==> src/rtl/smartcar_pkg.sv <==
// Shared types and constants for the smart-car drive sequencer.
// States, track classes, speed/ctrl codes, LED patterns, drive helpers.
package smartcar_pkg;

    typedef enum logic [2:0] {
        ST_IDLE      = 3'd0,
        ST_TRACK     = 3'd1,
        ST_TURN_HOLD = 3'd2,
        ST_LOST      = 3'd3,
        ST_FAULT     = 3'd4,
        ST_OBST_STOP = 3'd5
    } state_t;

    typedef enum logic [2:0] {
        TC_SHARP_R,
        TC_SHARP_L,
        TC_EDGE_L,
        TC_EDGE_R,
        TC_MILD_L,
        TC_MILD_R,
        TC_STRAIGHT,
        TC_LOST
    } track_t;

    localparam logic [2:0] SPD_0   = 3'd0;
    localparam logic [2:0] SPD_150 = 3'd1;
    localparam logic [2:0] SPD_220 = 3'd2;
    localparam logic [2:0] SPD_250 = 3'd3;
    localparam logic [2:0] SPD_255 = 3'd4;

    localparam logic [1:0] CTL_FWD = 2'b01;
    localparam logic [1:0] CTL_REV = 2'b10;
    localparam logic [1:0] CTL_BRK = 2'b00;

    localparam logic [3:0] LED_OFF      = 4'b0000;
    localparam logic [3:0] LED_SHARP_R  = 4'b0011;
    localparam logic [3:0] LED_SHARP_L  = 4'b1100;
    localparam logic [3:0] LED_EDGE_L   = 4'b1000;
    localparam logic [3:0] LED_EDGE_R   = 4'b0001;
    localparam logic [3:0] LED_MILD_L   = 4'b0100;
    localparam logic [3:0] LED_MILD_R   = 4'b0010;
    localparam logic [3:0] LED_STRAIGHT = 4'b0110;
    localparam logic [3:0] LED_LOST     = 4'b1111;
    localparam logic [3:0] LED_FAULT    = 4'b1111;
    localparam logic [3:0] LED_OBST     = 4'b1001;

    typedef struct packed {
        logic [2:0] spd1;
        logic [2:0] spd2;
        logic [1:0] ctl1;
        logic [1:0] ctl2;
        logic [3:0] led;
    } drive_t;

    localparam drive_t DRV_OBST  = {SPD_0, SPD_0, CTL_BRK, CTL_BRK, LED_OBST};
    localparam drive_t DRV_FAULT = {SPD_0, SPD_0, CTL_BRK, CTL_BRK, LED_FAULT};

    // Detector bits are active-low; the first matching rule wins.
    function automatic track_t classify(input logic [3:0] s);
        logic [3:0] v;
        v = ~s;
        if ((v[3] | v[2]) & v[0]) return TC_SHARP_R;
        if (v[3] & (v[1] | v[0])) return TC_SHARP_L;
        if (v[3]) return TC_EDGE_L;
        if (v[0]) return TC_EDGE_R;
        if (v[2] & ~v[1]) return TC_MILD_L;
        if (~v[2] & v[1]) return TC_MILD_R;
        if (v[2] & v[1]) return TC_STRAIGHT;
        return TC_LOST;
    endfunction

    function automatic drive_t pivot(
        input logic       left,
        input logic [2:0] spd,
        input logic [3:0] led
    );
        drive_t d;
        d.spd1 = spd;
        d.spd2 = spd;
        d.ctl1 = left ? CTL_REV : CTL_FWD;
        d.ctl2 = left ? CTL_FWD : CTL_REV;
        d.led  = led;
        return d;
    endfunction

    function automatic drive_t cruise(
        input logic [2:0] s1,
        input logic [2:0] s2,
        input logic [3:0] led
    );
        return {s1, s2, CTL_FWD, CTL_FWD, led};
    endfunction

    function automatic drive_t track_drive(input track_t tc);
        case (tc)
            TC_SHARP_R:  return pivot(1'b0, SPD_250, LED_SHARP_R);
            TC_SHARP_L:  return pivot(1'b1, SPD_250, LED_SHARP_L);
            TC_EDGE_L:   return pivot(1'b1, SPD_150, LED_EDGE_L);
            TC_EDGE_R:   return pivot(1'b0, SPD_150, LED_EDGE_R);
            TC_MILD_L:   return cruise(SPD_0, SPD_220, LED_MILD_L);
            TC_MILD_R:   return cruise(SPD_220, SPD_0, LED_MILD_R);
            TC_STRAIGHT: return cruise(SPD_255, SPD_255, LED_STRAIGHT);
            default:     return cruise(SPD_150, SPD_150, LED_LOST);
        endcase
    endfunction

    function automatic drive_t man_drive(input logic [1:0] cmd);
        unique case (cmd)
            2'b01:   return cruise(SPD_255, SPD_255, LED_OFF);
            2'b10:   return pivot(1'b1, SPD_150, LED_OFF);
            2'b11:   return pivot(1'b0, SPD_150, LED_OFF);
            default: return '0;
        endcase
    endfunction

endpackage

==> src/rtl/hold_timer.sv <==
// Millisecond down-counter for turn holds, line search and obstacle clear.
// A load always beats a decrement; expire pulses on the tick at count 1.
module hold_timer
    import smartcar_pkg::*;
#(
    parameter int TW = 8
) (
    input  logic          clk,
    input  logic          rst_n,
    input  logic          load,
    input  logic [TW-1:0] load_val,
    input  logic          tick,
    output logic          expire
);

    logic [TW-1:0] count;

    always_ff @(posedge clk) begin
        if (!rst_n) begin
            count <= '0;
        end else if (load) begin
            count <= load_val;
        end else if (tick && count != '0) begin
            count <= count - 1'b1;
        end
    end

    assign expire = tick && !load && (count == TW'(1));

endmodule

==> src/rtl/motion_sequencer.sv <==
// Line-tracking drive sequencer: sensors -> per-wheel speed/ctrl codes.
// Define LOST_SEARCH_EN for directional line search with FAULT timeout.
module motion_sequencer
    import smartcar_pkg::*;
#(
    parameter int HOLD_SHARP_MS = 80,
    parameter int HOLD_EDGE_MS  = 2,
    parameter int LOST_MS       = 200,
    parameter int CLEAR_MS      = 50,
    parameter int TW            = 8
) (
    input  logic       clk,
    input  logic       rst_n,
    input  logic       tick_1ms,
    input  logic       En_Tracing,
    input  logic [3:0] PathDectSignal,
    input  logic       obstacle,
    input  logic [1:0] man_cmd,
    output logic [2:0] speed_code_1,
    output logic [2:0] speed_code_2,
    output logic [1:0] Control_Wheel_1,
    output logic [1:0] Control_Wheel_2,
    output logic [3:0] Led_Direction,
    output logic [2:0] state_o
);

    localparam logic [TW-1:0] T_SHARP = TW'(HOLD_SHARP_MS);
    localparam logic [TW-1:0] T_EDGE  = TW'(HOLD_EDGE_MS);
    localparam logic [TW-1:0] T_LOST  = TW'(LOST_MS);
    localparam logic [TW-1:0] T_CLEAR = TW'(CLEAR_MS);

    logic [5:0]    sync1;
    logic [5:0]    sync2;
    logic          en_s;
    logic [3:0]    path_s;
    logic          obst_s;
    logic          seen;
    track_t        tc;
    drive_t        trk;
    drive_t        drv;
    state_t        state;
    logic          load;
    logic [TW-1:0] load_val;
    logic          expire;

    always_ff @(posedge clk) begin
        if (!rst_n) begin
            sync1 <= '0;
            sync2 <= '0;
        end else begin
            sync1 <= {En_Tracing, PathDectSignal, obstacle};
            sync2 <= sync1;
        end
    end

    assign en_s   = sync2[5];
    assign path_s = sync2[4:1];
    assign obst_s = sync2[0];
    assign seen   = ~&path_s;
    assign tc     = classify(path_s);

`ifdef LOST_SEARCH_EN
    logic dir;
    logic dir_nxt;

    always_comb begin
        dir_nxt = dir;
        case (tc)
            TC_SHARP_L, TC_EDGE_L, TC_MILD_L: dir_nxt = 1'b1;
            TC_SHARP_R, TC_EDGE_R, TC_MILD_R: dir_nxt = 1'b0;
            default: ;
        endcase
    end

    // Last heading is learnt only from decisions taken while tracking.
    always_ff @(posedge clk) begin
        if (!rst_n) begin
            dir <= 1'b0;
        end else if (en_s && !obst_s && state == ST_TRACK) begin
            dir <= dir_nxt;
        end
    end

    always_comb begin
        trk = track_drive(tc);
        if (tc == TC_LOST) trk = pivot(dir, SPD_150, LED_LOST);
    end
`else
    assign trk = track_drive(tc);
`endif

    always_comb begin
        load     = 1'b0;
        load_val = '0;
        if (en_s) begin
            if (obst_s && state inside
                {ST_TRACK, ST_TURN_HOLD, ST_LOST, ST_OBST_STOP}) begin
                load     = 1'b1;
                load_val = T_CLEAR;
            end else if (state == ST_TRACK) begin
                case (tc)
                    TC_SHARP_R, TC_SHARP_L: begin
                        load     = 1'b1;
                        load_val = T_SHARP;
                    end
                    TC_EDGE_L, TC_EDGE_R: begin
                        load     = 1'b1;
                        load_val = T_EDGE;
                    end
                    TC_LOST: begin
                        load     = 1'b1;
                        load_val = T_LOST;
                    end
                    default: ;
                endcase
            end
        end
    end

    hold_timer #(.TW(TW)) u_timer (
        .clk      (clk),
        .rst_n    (rst_n),
        .load     (load),
        .load_val (load_val),
        .tick     (tick_1ms),
        .expire   (expire)
    );

    // Every re-entry to TRACK already shows the decode of current sensors.
    always_ff @(posedge clk) begin
        if (!rst_n) begin
            state <= ST_IDLE;
            drv   <= '0;
        end else if (!en_s) begin
            state <= ST_IDLE;
            drv   <= man_drive(man_cmd);
        end else if (obst_s && state inside
                     {ST_TRACK, ST_TURN_HOLD, ST_LOST}) begin
            state <= ST_OBST_STOP;
            drv   <= DRV_OBST;
        end else begin
            unique case (state)
                ST_IDLE: begin
                    state <= ST_TRACK;
                    drv   <= trk;
                end
                ST_TRACK: begin
                    drv <= trk;
                    case (tc)
                        TC_SHARP_R, TC_SHARP_L,
                        TC_EDGE_L, TC_EDGE_R: state <= ST_TURN_HOLD;
                        TC_LOST:              state <= ST_LOST;
                        default:              state <= ST_TRACK;
                    endcase
                end
                ST_TURN_HOLD: begin
                    if (expire) begin
                        state <= ST_TRACK;
                        drv   <= trk;
                    end
                end
                ST_LOST: begin
                    if (seen) begin
                        state <= ST_TRACK;
                        drv   <= trk;
                    end
`ifdef LOST_SEARCH_EN
                    else if (expire) begin
                        state <= ST_FAULT;
                        drv   <= DRV_FAULT;
                    end
`endif
                end
                ST_OBST_STOP: begin
                    if (!obst_s && expire) begin
                        state <= ST_TRACK;
                        drv   <= trk;
                    end
                end
                ST_FAULT: ;
                default: state <= ST_IDLE;
            endcase
        end
    end

    assign speed_code_1    = drv.spd1;
    assign speed_code_2    = drv.spd2;
    assign Control_Wheel_1 = drv.ctl1;
    assign Control_Wheel_2 = drv.ctl2;
    assign Led_Direction   = drv.led;
    assign state_o         = state;

endmodule

==> config.mk <==
export PLATFORM = asap7
export DESIGN_NAME = motion_sequencer
export DESIGN_NICKNAME = d
export VERILOG_FILES = /design/src/rtl/smartcar_pkg.sv /design/src/rtl/hold_timer.sv /design/src/rtl/motion_sequencer.sv
export SDC_FILE = /design/constraint.sdc
export NUM_CORES = 1
export LEC_CHECK = 0
export BUFFER_PORTS_ARGS = -buffer_cell BUFx2_ASAP7_75t_R
export CAP_MARGIN = 5
export CORE_MARGIN = 1.2
export CORE_UTILIZATION = 45
export CORNER = TC
export DETAILED_ROUTE_END_ITERATION = 10
export HOLD_SLACK_MARGIN = 15.0
export PLACE_DENSITY = 0.66
export SETUP_SLACK_MARGIN = 50.0
export SYNTH_ARGS = -nofsm -noshare
export SYNTH_HDL_FRONTEND = slang
export SYNTH_SLANG_ARGS = --single-unit
==> constraint.sdc <==
# times in ps, capacitances in fF
create_clock -name clk -period 910 [get_ports clk]
set_clock_uncertainty 15 [all_clocks]
set_input_delay 91 -clock clk [delete_from_list [all_inputs] [get_ports clk]]
set_output_delay 91 -clock clk [all_outputs]
set_load 2 [all_outputs]
* Word-level counts from Yosys, hierarchy flattened
Cells that the tools add are included.
** Operators by class
- Bitwise operators :: 13
- Eq/ne operators :: 27
- Add/sub/neg operators :: 1
- Multiplexer cells :: 69
- Reduce and logical (&&, ||, !) cells :: 25
** Operator list (number)
- $pmux 14 s7 :: 1
- $mux 14 :: 5
- $mux 3 :: 21
- $pmux 14 s4 :: 1
- $pmux 14 s3 :: 1
- $mux 8 :: 5
- $mux 1 :: 32
- $pmux 8 s3 :: 1
- $eq 3x3->1 const B :: 6
- $pmux 3 s6 :: 1
- $reduce_and 4->1 :: 4
- $eq 3x2->1 const B :: 4
- $eq 8x1->1 const B :: 1
- $ne 4x3->1 const B :: 2
- $reduce_bool 8->1 :: 1
- $sub 8x1->8 const B :: 1
- $eq 3x1->1 const B :: 2
- $logic_and 1x1->1 :: 6
- $logic_not 3->1 :: 2
- $ne 2x2->1 const B :: 3
- $ne 3x2->1 const B :: 2
- $ne 6x2->1 const B :: 1
- $reduce_or 2->1 :: 3
- $and 1x1->1 :: 5
- 17 further kinds :: 24
** Storage, ports and cells
- Bits of input ports :: 11
- Flip-flop bits (word level) :: 37
- Word-level logic and storage cells :: 145
- Output and inout bits :: 17

* Depth between registers and ports, before layout
Gate-level depths: netlist (run 1).
- Depth in word-level cells :: 46
- Mapped depth :: 7
- Depth with buffers taken out :: 6

* By module
Synthesis (run 1) repeated with hierarchy kept, for this count alone.
** Second synthesis, totals
- Cells, all modules :: 236
- Area, all modules :: 29.073 µm²
** Modules (own cells, without submodules)
- motion_sequencer :: area an instance 21.054 µm², sequential area each 7.873 µm², cells each 172, times used 1
- hold_timer :: area an instance 8.019 µm², sequential area each 2.333 µm², cells each 64, times used 1

* Least setup slack after synthesis (run 1)
Ideal clock, no wire load.
- Kind :: flip-flop to flip-flop
- Start :: register sync2[4]
- End :: register drv, in the netlist Control_Wheel_1[1]
- Data arrival time :: 286.8 ps
- Library setup time :: 6.3 ps
- Path buffers :: 1
- Cell stages (with the launch flop) :: 8
- Period minus slack after synthesis :: 308.1 ps
- Path slack :: 601.9 ps
- Required time :: 888.7 ps
- Path through :: DFFHQNx1 BUFx6f OR2x6 OR3x1 AO32x2 AND2x4 OR3x2 OA221x2
** On the way
- Longest elaborated chain between the ends :: 30
- Elaborated cells on any way between the ends :: 55
- Classes of those cells :: eq/ne: 10; mux: 33; bitwise: 4; reduce/logical: 8
** RTL lines
- start, declared :: RTL line motion_sequencer.sv:33 : logic [5:0] sync2;
- start signal, assigned :: RTL line motion_sequencer.sv:52 : sync2 <= sync1;
- $not 4->4 :: RTL line smartcar_pkg.sv:61 : v = ~s;
- $and 1x1->1 :: RTL line smartcar_pkg.sv:63 : if (v[3] & (v[1] | v[0])) return TC_SHARP_L;
- $mux 3 (2 in series) :: RTL line smartcar_pkg.sv:63
- $mux 3 (2 in series) :: RTL line smartcar_pkg.sv:64 : if (v[3]) return TC_EDGE_L;
- $mux 3 :: RTL line smartcar_pkg.sv:63
- $mux 3 :: RTL line smartcar_pkg.sv:65 : if (v[0]) return TC_EDGE_R;
- $mux 3 :: RTL line smartcar_pkg.sv:66 : if (v[2] & ~v[1]) return TC_MILD_L;
- $mux 3 :: RTL line smartcar_pkg.sv:67 : if (~v[2] & v[1]) return TC_MILD_R;
- (+11 left out)
- $mux 1 :: RTL line motion_sequencer.sv:100 : end else if (state == ST_TRACK) begin
- $mux 1 :: RTL line motion_sequencer.sv:96 : if (obst_s && state inside
- $mux 1 :: RTL line motion_sequencer.sv:95 : if (en_s) begin
- $logic_not 1->1 :: RTL line hold_timer.sv:28 : assign expire = tick && !load && (count == TW'(1));
- $logic_and 1x1->1 (2 in series) :: RTL line hold_timer.sv:28
- $logic_and 1x1->1 :: RTL line motion_sequencer.sv:175 : if (!obst_s && expire) begin
- $ne 4x2->1 (no line)
- $reduce_and 4->1 (no line)
- end signal, assigned :: RTL line motion_sequencer.sv:159 : drv <= trk;
- end signal, assigned :: RTL line motion_sequencer.sv:165 : drv <= trk;
- end signal, assigned :: RTL line motion_sequencer.sv:177 : drv <= trk;
- end, declared :: RTL line motion_sequencer.sv:40 : drive_t drv;
Parallel ways exist; a longest one is shown, timed or not. The select of a mux whose other input is x is not followed.
A chain may end at the register's enable or synchronous reset.

* Worst setup path in the final report (run 1)
- Start :: register sync2[1]
- End :: register drv, in the netlist Control_Wheel_1[1]
** On the way
- Longest elaborated chain between the ends :: 31
- Elaborated cells on any way between the ends :: 56
- Classes of those cells :: eq/ne: 10; mux: 34; bitwise: 4; reduce/logical: 8
** RTL lines (RTL line)
- $not 4->4 :: smartcar_pkg.sv:61
- $or 1x1->1 :: smartcar_pkg.sv:63
- $and 1x1->1 :: smartcar_pkg.sv:63
- $mux 3 (2 in series) :: smartcar_pkg.sv:63
- $mux 3 (2 in series) :: smartcar_pkg.sv:64
- $mux 3 :: smartcar_pkg.sv:63
- $mux 3 :: smartcar_pkg.sv:65
- $mux 3 :: smartcar_pkg.sv:66
- (+12 left out)
- $mux 1 :: motion_sequencer.sv:100
- $mux 1 :: motion_sequencer.sv:96
- $mux 1 :: motion_sequencer.sv:95
- $logic_not 1->1 :: hold_timer.sv:28
- $logic_and 1x1->1 (2 in series) :: hold_timer.sv:28
- $logic_and 1x1->1 :: motion_sequencer.sv:175
- $ne 4x2->1 (no line)
- $reduce_and 4->1 (no line)
Parallel ways exist; a longest one is shown, timed or not. The select of a mux whose other input is x is not followed.

==> results of run 1 <==
-- final timing paths --
check	start	to	depth (start not counted)
max reg2reg	sync2[1]$_SDFF_PN0_	Control_Wheel_1[1]$_SDFFE_PN0P_	6
min	sync1[3]$_SDFF_PN0_	sync2[3]$_SDFF_PN0_	1
max	sync2[1]$_SDFF_PN0_	Control_Wheel_1[1]$_SDFFE_PN0P_	6
min reg2reg	sync1[3]$_SDFF_PN0_	sync2[3]$_SDFF_PN0_	1
-- Yosys cell counts, types with 2 or more instances --
cell type | instances | area [um^2]
INVx1 | 28 | 1.22
OA211x2 | 8 | 0.933
AND5x1 | 8 | 0.933
AO221x1 | 3 | 0.437
AND4x1 | 4 | 0.408
OR2x2 | 5 | 0.437
AO32x1 | 5 | 0.583
OA21x2 | 9 | 0.919
NAND2x1 | 13 | 1.14
AOI21x1 | 11 | 1.28
BUFx6f | 3 | 0.437
AO21x1 | 15 | 1.31
XNOR2x2 | 4 | 0.642
DFFHQNx1 | 35 | 10.2
OR4x1 | 2 | 0.204
AOI211x1 | 2 | 0.350
BUFx2 | 6 | 0.437
BUFx3 | 2 | 0.175
AND2x2 | 17 | 1.49
AND3x1 | 11 | 0.962
OAI21x1 | 2 | 0.233
OR3x1 | 7 | 0.612
NOR2x1 | 11 | 0.962
-- kinds of logic after synthesis --
family | synth area share, %
XOR/XNOR | 2.85
AO/OA/AOI/OAI | 24.6
buffers and inverters | 8.29
AND/OR/NAND/NOR | 28.0
flip-flops | 36.3
-- worst max-delay path: cells and delay by family (launching register included) --
| kind | cells | cell delay [ps] |
|---|---|---|
| compound gates | 4 | 158 |
| flops | 1 | 84 |
| simple gates | 2 | 93 |
-- state kept, by name (all words and copies together), names as in the netlist --
name / flops
speed_code_2: 1
sync2: 6
state_o: 3
Control_Wheel_1: 2
speed_code_1: 3
u_timer.count: 8
sync1: 6
Control_Wheel_2: 2
Led_Direction: 4
-- where the power goes --
group / total [W] / internal (W) / leakage [nW] / switching (W)
registers: 0.0000630 / 0.0000550 / 7.84 / 0.00000805
logic: 0.0000566 / 0.0000330 / 18.4 / 0.0000236
clock network: 0.0000271 / 0.0000123 / 0.784 / 0.0000148
-- cell type report --
cell class                      instances  area [um^2]
Inverter                               29         1.28
Tap cell                               56         1.63
Clock buffer                            8        0.714
Fill cell                             326         27.8
Timing Repair Buffer                   27         1.97
Sequential cell                        35         10.2
Multi-Input combinational cell        148         15.6
-- metrics by stage --
stage | setup slack (ps) | power (W) | util (%) | std cells
after detailed placement | 561 | 0.000121 | 51.8 | 295
after global placement | 560 | 0.000121 | 51.8 | 295
final | 558 | 0.000147 | 53.1 | 303
after floorplan | 602 | 0.000116 | - | 223
after global routing | 546 | 0.000152 | 53.1 | 303
after CTS | 557 | 0.000147 | 53.1 | 303
-- routing by layer --
metal  vias to the layer above  global-route usage (%)
M7                           -                       0
M6                           0                       0
M1                         824                       -
M4                          24                    1.49
M3                         106                    11.1
M2                        1046                    13.3
M5                           0                    2.39
==> flow_summary.ini, run 1 <==
[sta]
max_freq_ghz = 2.84
relSlewSlack_pct = 55.6
finalHoldViolations = 0
drv_slew = 0
tightest_slew_ps = 142
rsz0062_at_grt = no
whs_ps = 33.5
setup_tns_ps = 0
fin_crit_ps = 352
fin_crit_sh_pct = 38.7
setup_viol = 0

[setup_path]
r2r_slack_ps = 558
critPathRequiredTime_ps = 947
critical_path_class = reg -> reg
crit_path_max_fanout = 9
cp_cell_sequence = NOR2x1, AO211x2, AO21x2, AO21x1, OR3x2, OA221x2
arrival_ps = 389
cp-start-kind = register
crit_slowest_cell = DFFHQNx1
cp_slowest_stage_delay_ps = 84
end_kind = register

[cells_and_area]
fin_nets = 257
fin_area_um2 = 31.4
layout-drive-gt1-share_pct = 36.0
diodes = 0
areaGrowthSynthToFinish_pct = 11.6
final_cell_mix = 35 x DFFHQNx1, 34 x BUFx2, 28 x INVx1
final_common_cell = DFFHQNx1

[job]
max_cap_viol_count = 0

[floorplan]
top_level_ports = 28
core_area_um2 = 59.2
fp.dieW_um = 10.3
rows = 28
fp.dieH_um = 10.3
dieArea_um2 = 106
initial_core_util_pct = 47.5

[clock_tree]
ctsHoldBuffers = 0
clock_sinks = 35
cts.repair.resized = 0
htree_levels = 2
cts_root_buf = BUFx2
cts.clk_slew.worst_paths_ps = 29
cts_buffers = 5
cts_setup_buffers = 0
cts_tree = built
clk_path_buf_depth = 2
clk_latency_ps = 53

[global_routing]
grt_pass1_vias = 1826
grt_pass1_wl_um = 815
grt_start_max_net_pins = 27
overflow = 0
grt_use_total_pct = 5.82

[synthesis]
yosysSeqAreaShare_pct = 36.3
synth_flop_cell = DFFHQNx1
synth_nets = 234
synth_area_um2 = 28.1
ys_async_sr_fraction_pct = 0
ys_warn_count = 1
synth.ff_latch_count = 35
syn_area_per_cell_um2 = 0.126
syn-instance-count = 223
yosysUniqueCellTypes = 35

[placement]
io_buffers = 27
hpwl_um = 370
gp_congestion = 0.544
placed_area_um2 = 30.7

[route]
routed.top_layer = M5
vias = 2000
drt_wl_total_um = 499
drc_errors = 0
routedWlPerCell_um = 1.65
dr.pass1.iters = 4
wl_m3_um = 234
detailroute.wirelength.m4_um = 37
drt-initial-drc-count = 23
drtAntennaViolNets = 0
wl_m2_um = 211
routed_via_density = 6.60

[hold_path]
hp-class = reg -> reg

[status]
status = finished clean

[power_and_ir_drop]
powerDensity_nw_per_um2 = 4670
total_leakage_power_nw = 27.0
vdd_drop_max_v = 0.000945
Note: power is estimated with default switching activity, not from simulation.
==> run 2: changes to the inputs <==
- ABC_AREA: not set -> 1
- clock period: 910 -> 340 ps (I/O delays scaled with it)
==> flow_summary.ini, run 2 <==
[route]
drtAntennaViolNets = 0
routedWlPerCell_um = 1.31
dr.pass1.iters = 2
drc_errors = 0
drt_wl_total_um = 521
drt-initial-drc-count = 19
routed_via_density = 5.60
vias = 2233

[setup_path]
path_delay_family = simple AND/OR/NAND/NOR gates
crit_path_max_fanout = 5
critical_path_class = reg -> reg
end_kind = register
arrival_ps = 334
crit_buf_inv = 2
cp_slowest_stage_delay_ps = 76
cp_cell_sequence = NAND2x2, NOR2x1, NAND2x1, AOI21x1, BUFx3, NOR3x1, OAI21x1, OAI21x1, BUFx6f, NOR2x1, NOR2x1
cpMostUsedCell = NOR2x1
crit_slowest_cell = DFFHQNx1
cp-start-kind = register
critPathRequiredTime_ps = 367

[synthesis]
synth.ff_latch_count = 35
yosys.area_share.simple_pct = 30.6
synth_xor_area_share_pct = 2.63
synth_area_um2 = 30.5
synth_top_area_share_pct = 33.5
synth_nets = 267
syn-instance-count = 256
synth_comb_area_leader = simple AND/OR/NAND/NOR gates
yosysSeqAreaShare_pct = 33.5
synth_flop_cell = DFFHQNx1
ys_top_cells_by_area = DFFHQNx1 33%, NOR2x1 13%, OAI21x1 8.4%
synth_top_cell_by_area = DFFHQNx1
synth_fa_ha_area_share_pct = 0
yosys.cell_count.top_type = NOR2x1
ys_warn_count = 1
syn_area_per_cell_um2 = 0.119
synth-compound-area-share_pct = 24.0
yosysUniqueCellTypes = 27
synth_common_cells = 44 x NOR2x1, 38 x INVx1, 35 x DFFHQNx1, 22 x OAI21x1, 20 x NAND2x1
ys_async_sr_fraction_pct = 0

[cells_and_area]
reg_top3 = u_timer.count: 8 flops, sync1: 6 flops, sync2: 6 flops
fin_nets = 351
diodes = 0
multi_input_area_um2 = 18.3
final_common_cell = BUFx2
areaGrowthSynthToFinish_pct = 32.2
largest_reg_flops = 8
fin_area_um2 = 40.3
layout-drive-gt1-share_pct = 43.7
fillers = 336
final_cell_mix = 53 x BUFx2, 41 x NOR2x1, 35 x INVx1
seq_area_um2 = 10.2
top_register = u_timer.count

[sta]
fin_crit_ps = 307
whs_ps = 20.0
fin_crit_sh_pct = 90.2
relSlewSlack_pct = 70.6
rsz0062_at_grt = yes
finalHoldViolations = 0
tightest_slew_ps = 94.0
setup_viol = 0
drv_slew = 0
max_freq_ghz = 3.26

[global_routing]
grt_pass1_vias = 2045
grt_use_total_pct = 6.06
grt_pass1_wl_um = 886
overflow = 0
grt_start_max_net_pins = 23

[clock_tree]
htree_levels = 2
clock_sinks = 35
cts_tree = built
clk_latency_ps = 55
cts_root_buf = BUFx2
clk_path_buf_depth = 2
cts_buffers = 5
cts.clk_slew.worst_paths_ps = 40

[placement]
io_buffers = 27
gp_congestion = 0.544
placed_area_um2 = 35.1
hpwl_um = 400

[floorplan]
fp.dieH_um = 10.6
initial_core_util_pct = 47.7
dieArea_um2 = 113
fp.dieW_um = 10.6
core_area_um2 = 63.8
rows = 29
top_level_ports = 28

[job]
max_cap_viol_count = 0

[power_and_ir_drop]
vdd_drop_max_v = 0.00319
total_leakage_power_nw = 39.7
powerDensity_nw_per_um2 = 11700

[hold_path]
hp-class = in -> reg

[status]
status = finished clean
run 2: cell types whose count changed in the layout (fill, tap and decap cells not counted), moves of 7 or more:
cell	before	now
AOI21x1	11	18
BUFx2	34	53
AND5x1	8	0
BUFx3	0	31
OAI21x1	2	22
BUFx6f	0	8
INVx1	28	35
OR3x1	7	0
NOR2x1	11	41
run 2: repair_timing:
action,in CTS,in global routing
pin swaps,17,11
endpoints found under the setup margin,18,22
gates resized for setup,21,7
gates cloned,1,0
setup buffers,12,7
endpoints found under the hold margin,17,0
hold buffers,21,0
run 2: final cells by class:
cell class / count / share of cell area (%)
inverter: 42 / 5.00
clock buffer: 5 / 0.905
clock inverter: 3 / 0.724
multi-input combinational: 169 / 45.4
timing repair buffer: 87 / 18.3
tap: 58 / 4.20
sequential: 35 / 25.4
run 2: final timing paths:
check | start | end | slack (ps) | depth (start not counted)
setup / recovery | state_o[1]$_SDFFE_PP0P_ | speed_code_1[1]$_SDFFE_PN0P_ | 33 | 11
hold / removal | man_cmd[1] | Control_Wheel_2[1]$_SDFFE_PN0P_ | 20 | 5
setup reg to reg | state_o[1]$_SDFFE_PP0P_ | speed_code_1[1]$_SDFFE_PN0P_ | 33 | 11
hold reg to reg | sync1[0]$_SDFF_PN0_ | sync2[0]$_SDFF_PN0_ | 27 | 1
run 2: kinds of logic after synthesis:
group,count (synthesis)
and+or+nand+nor,98
AOI/OAI and AO/OA,66
buffers and inverters,52
DFF,35
xor gates and xnor gates,5
run 2: routing by layer:
metal  GRT usage (%)  up-vias  wire (um)  share of wire, %
M1                 -      971          -                 -
M5              2.21        0         19               3.6
M6                 0        0          0                 0
M7                 0        -          0                 0
M2              13.6     1168        215                41
M4              2.09       18         34               6.5
M3              11.6       76        251                48
run 2: power by group:
group	internal (W)	leakage, nW	switching (W)
Combinational	0.000134	31.1	0.000100
Sequential	0.000150	7.96	0.0000202
Clock	0.0000203	0.699	0.0000478
Total	0.000304	39.7	0.000168
run 2: stage by stage:
stage	utilization, %	setup TNS, ps	total power (W)	setup WS [ps]	std cells
floorplan	-	-106	0.000356	-10.6	256
global placement	54.9	0	0.000375	8.44	350
detailed placement	54.9	0	0.000376	2.42	350
CTS	61.6	0	0.000454	27.6	392
global route	63.1	0	0.000487	19.6	399
finish	63.1	0	0.000472	33.2	399
run 2: worst register-to-register path, stage delays in order (launching register included):
cell      delay, ps
DFFHQNx1         76
NAND2x2          26
NOR2x1           16
NAND2x1          17
AOI21x1          18
BUFx3            28
NOR3x1           14
OAI21x1          12
OAI21x1          18
BUFx6f           24
NOR2x1           16
NOR2x1           13
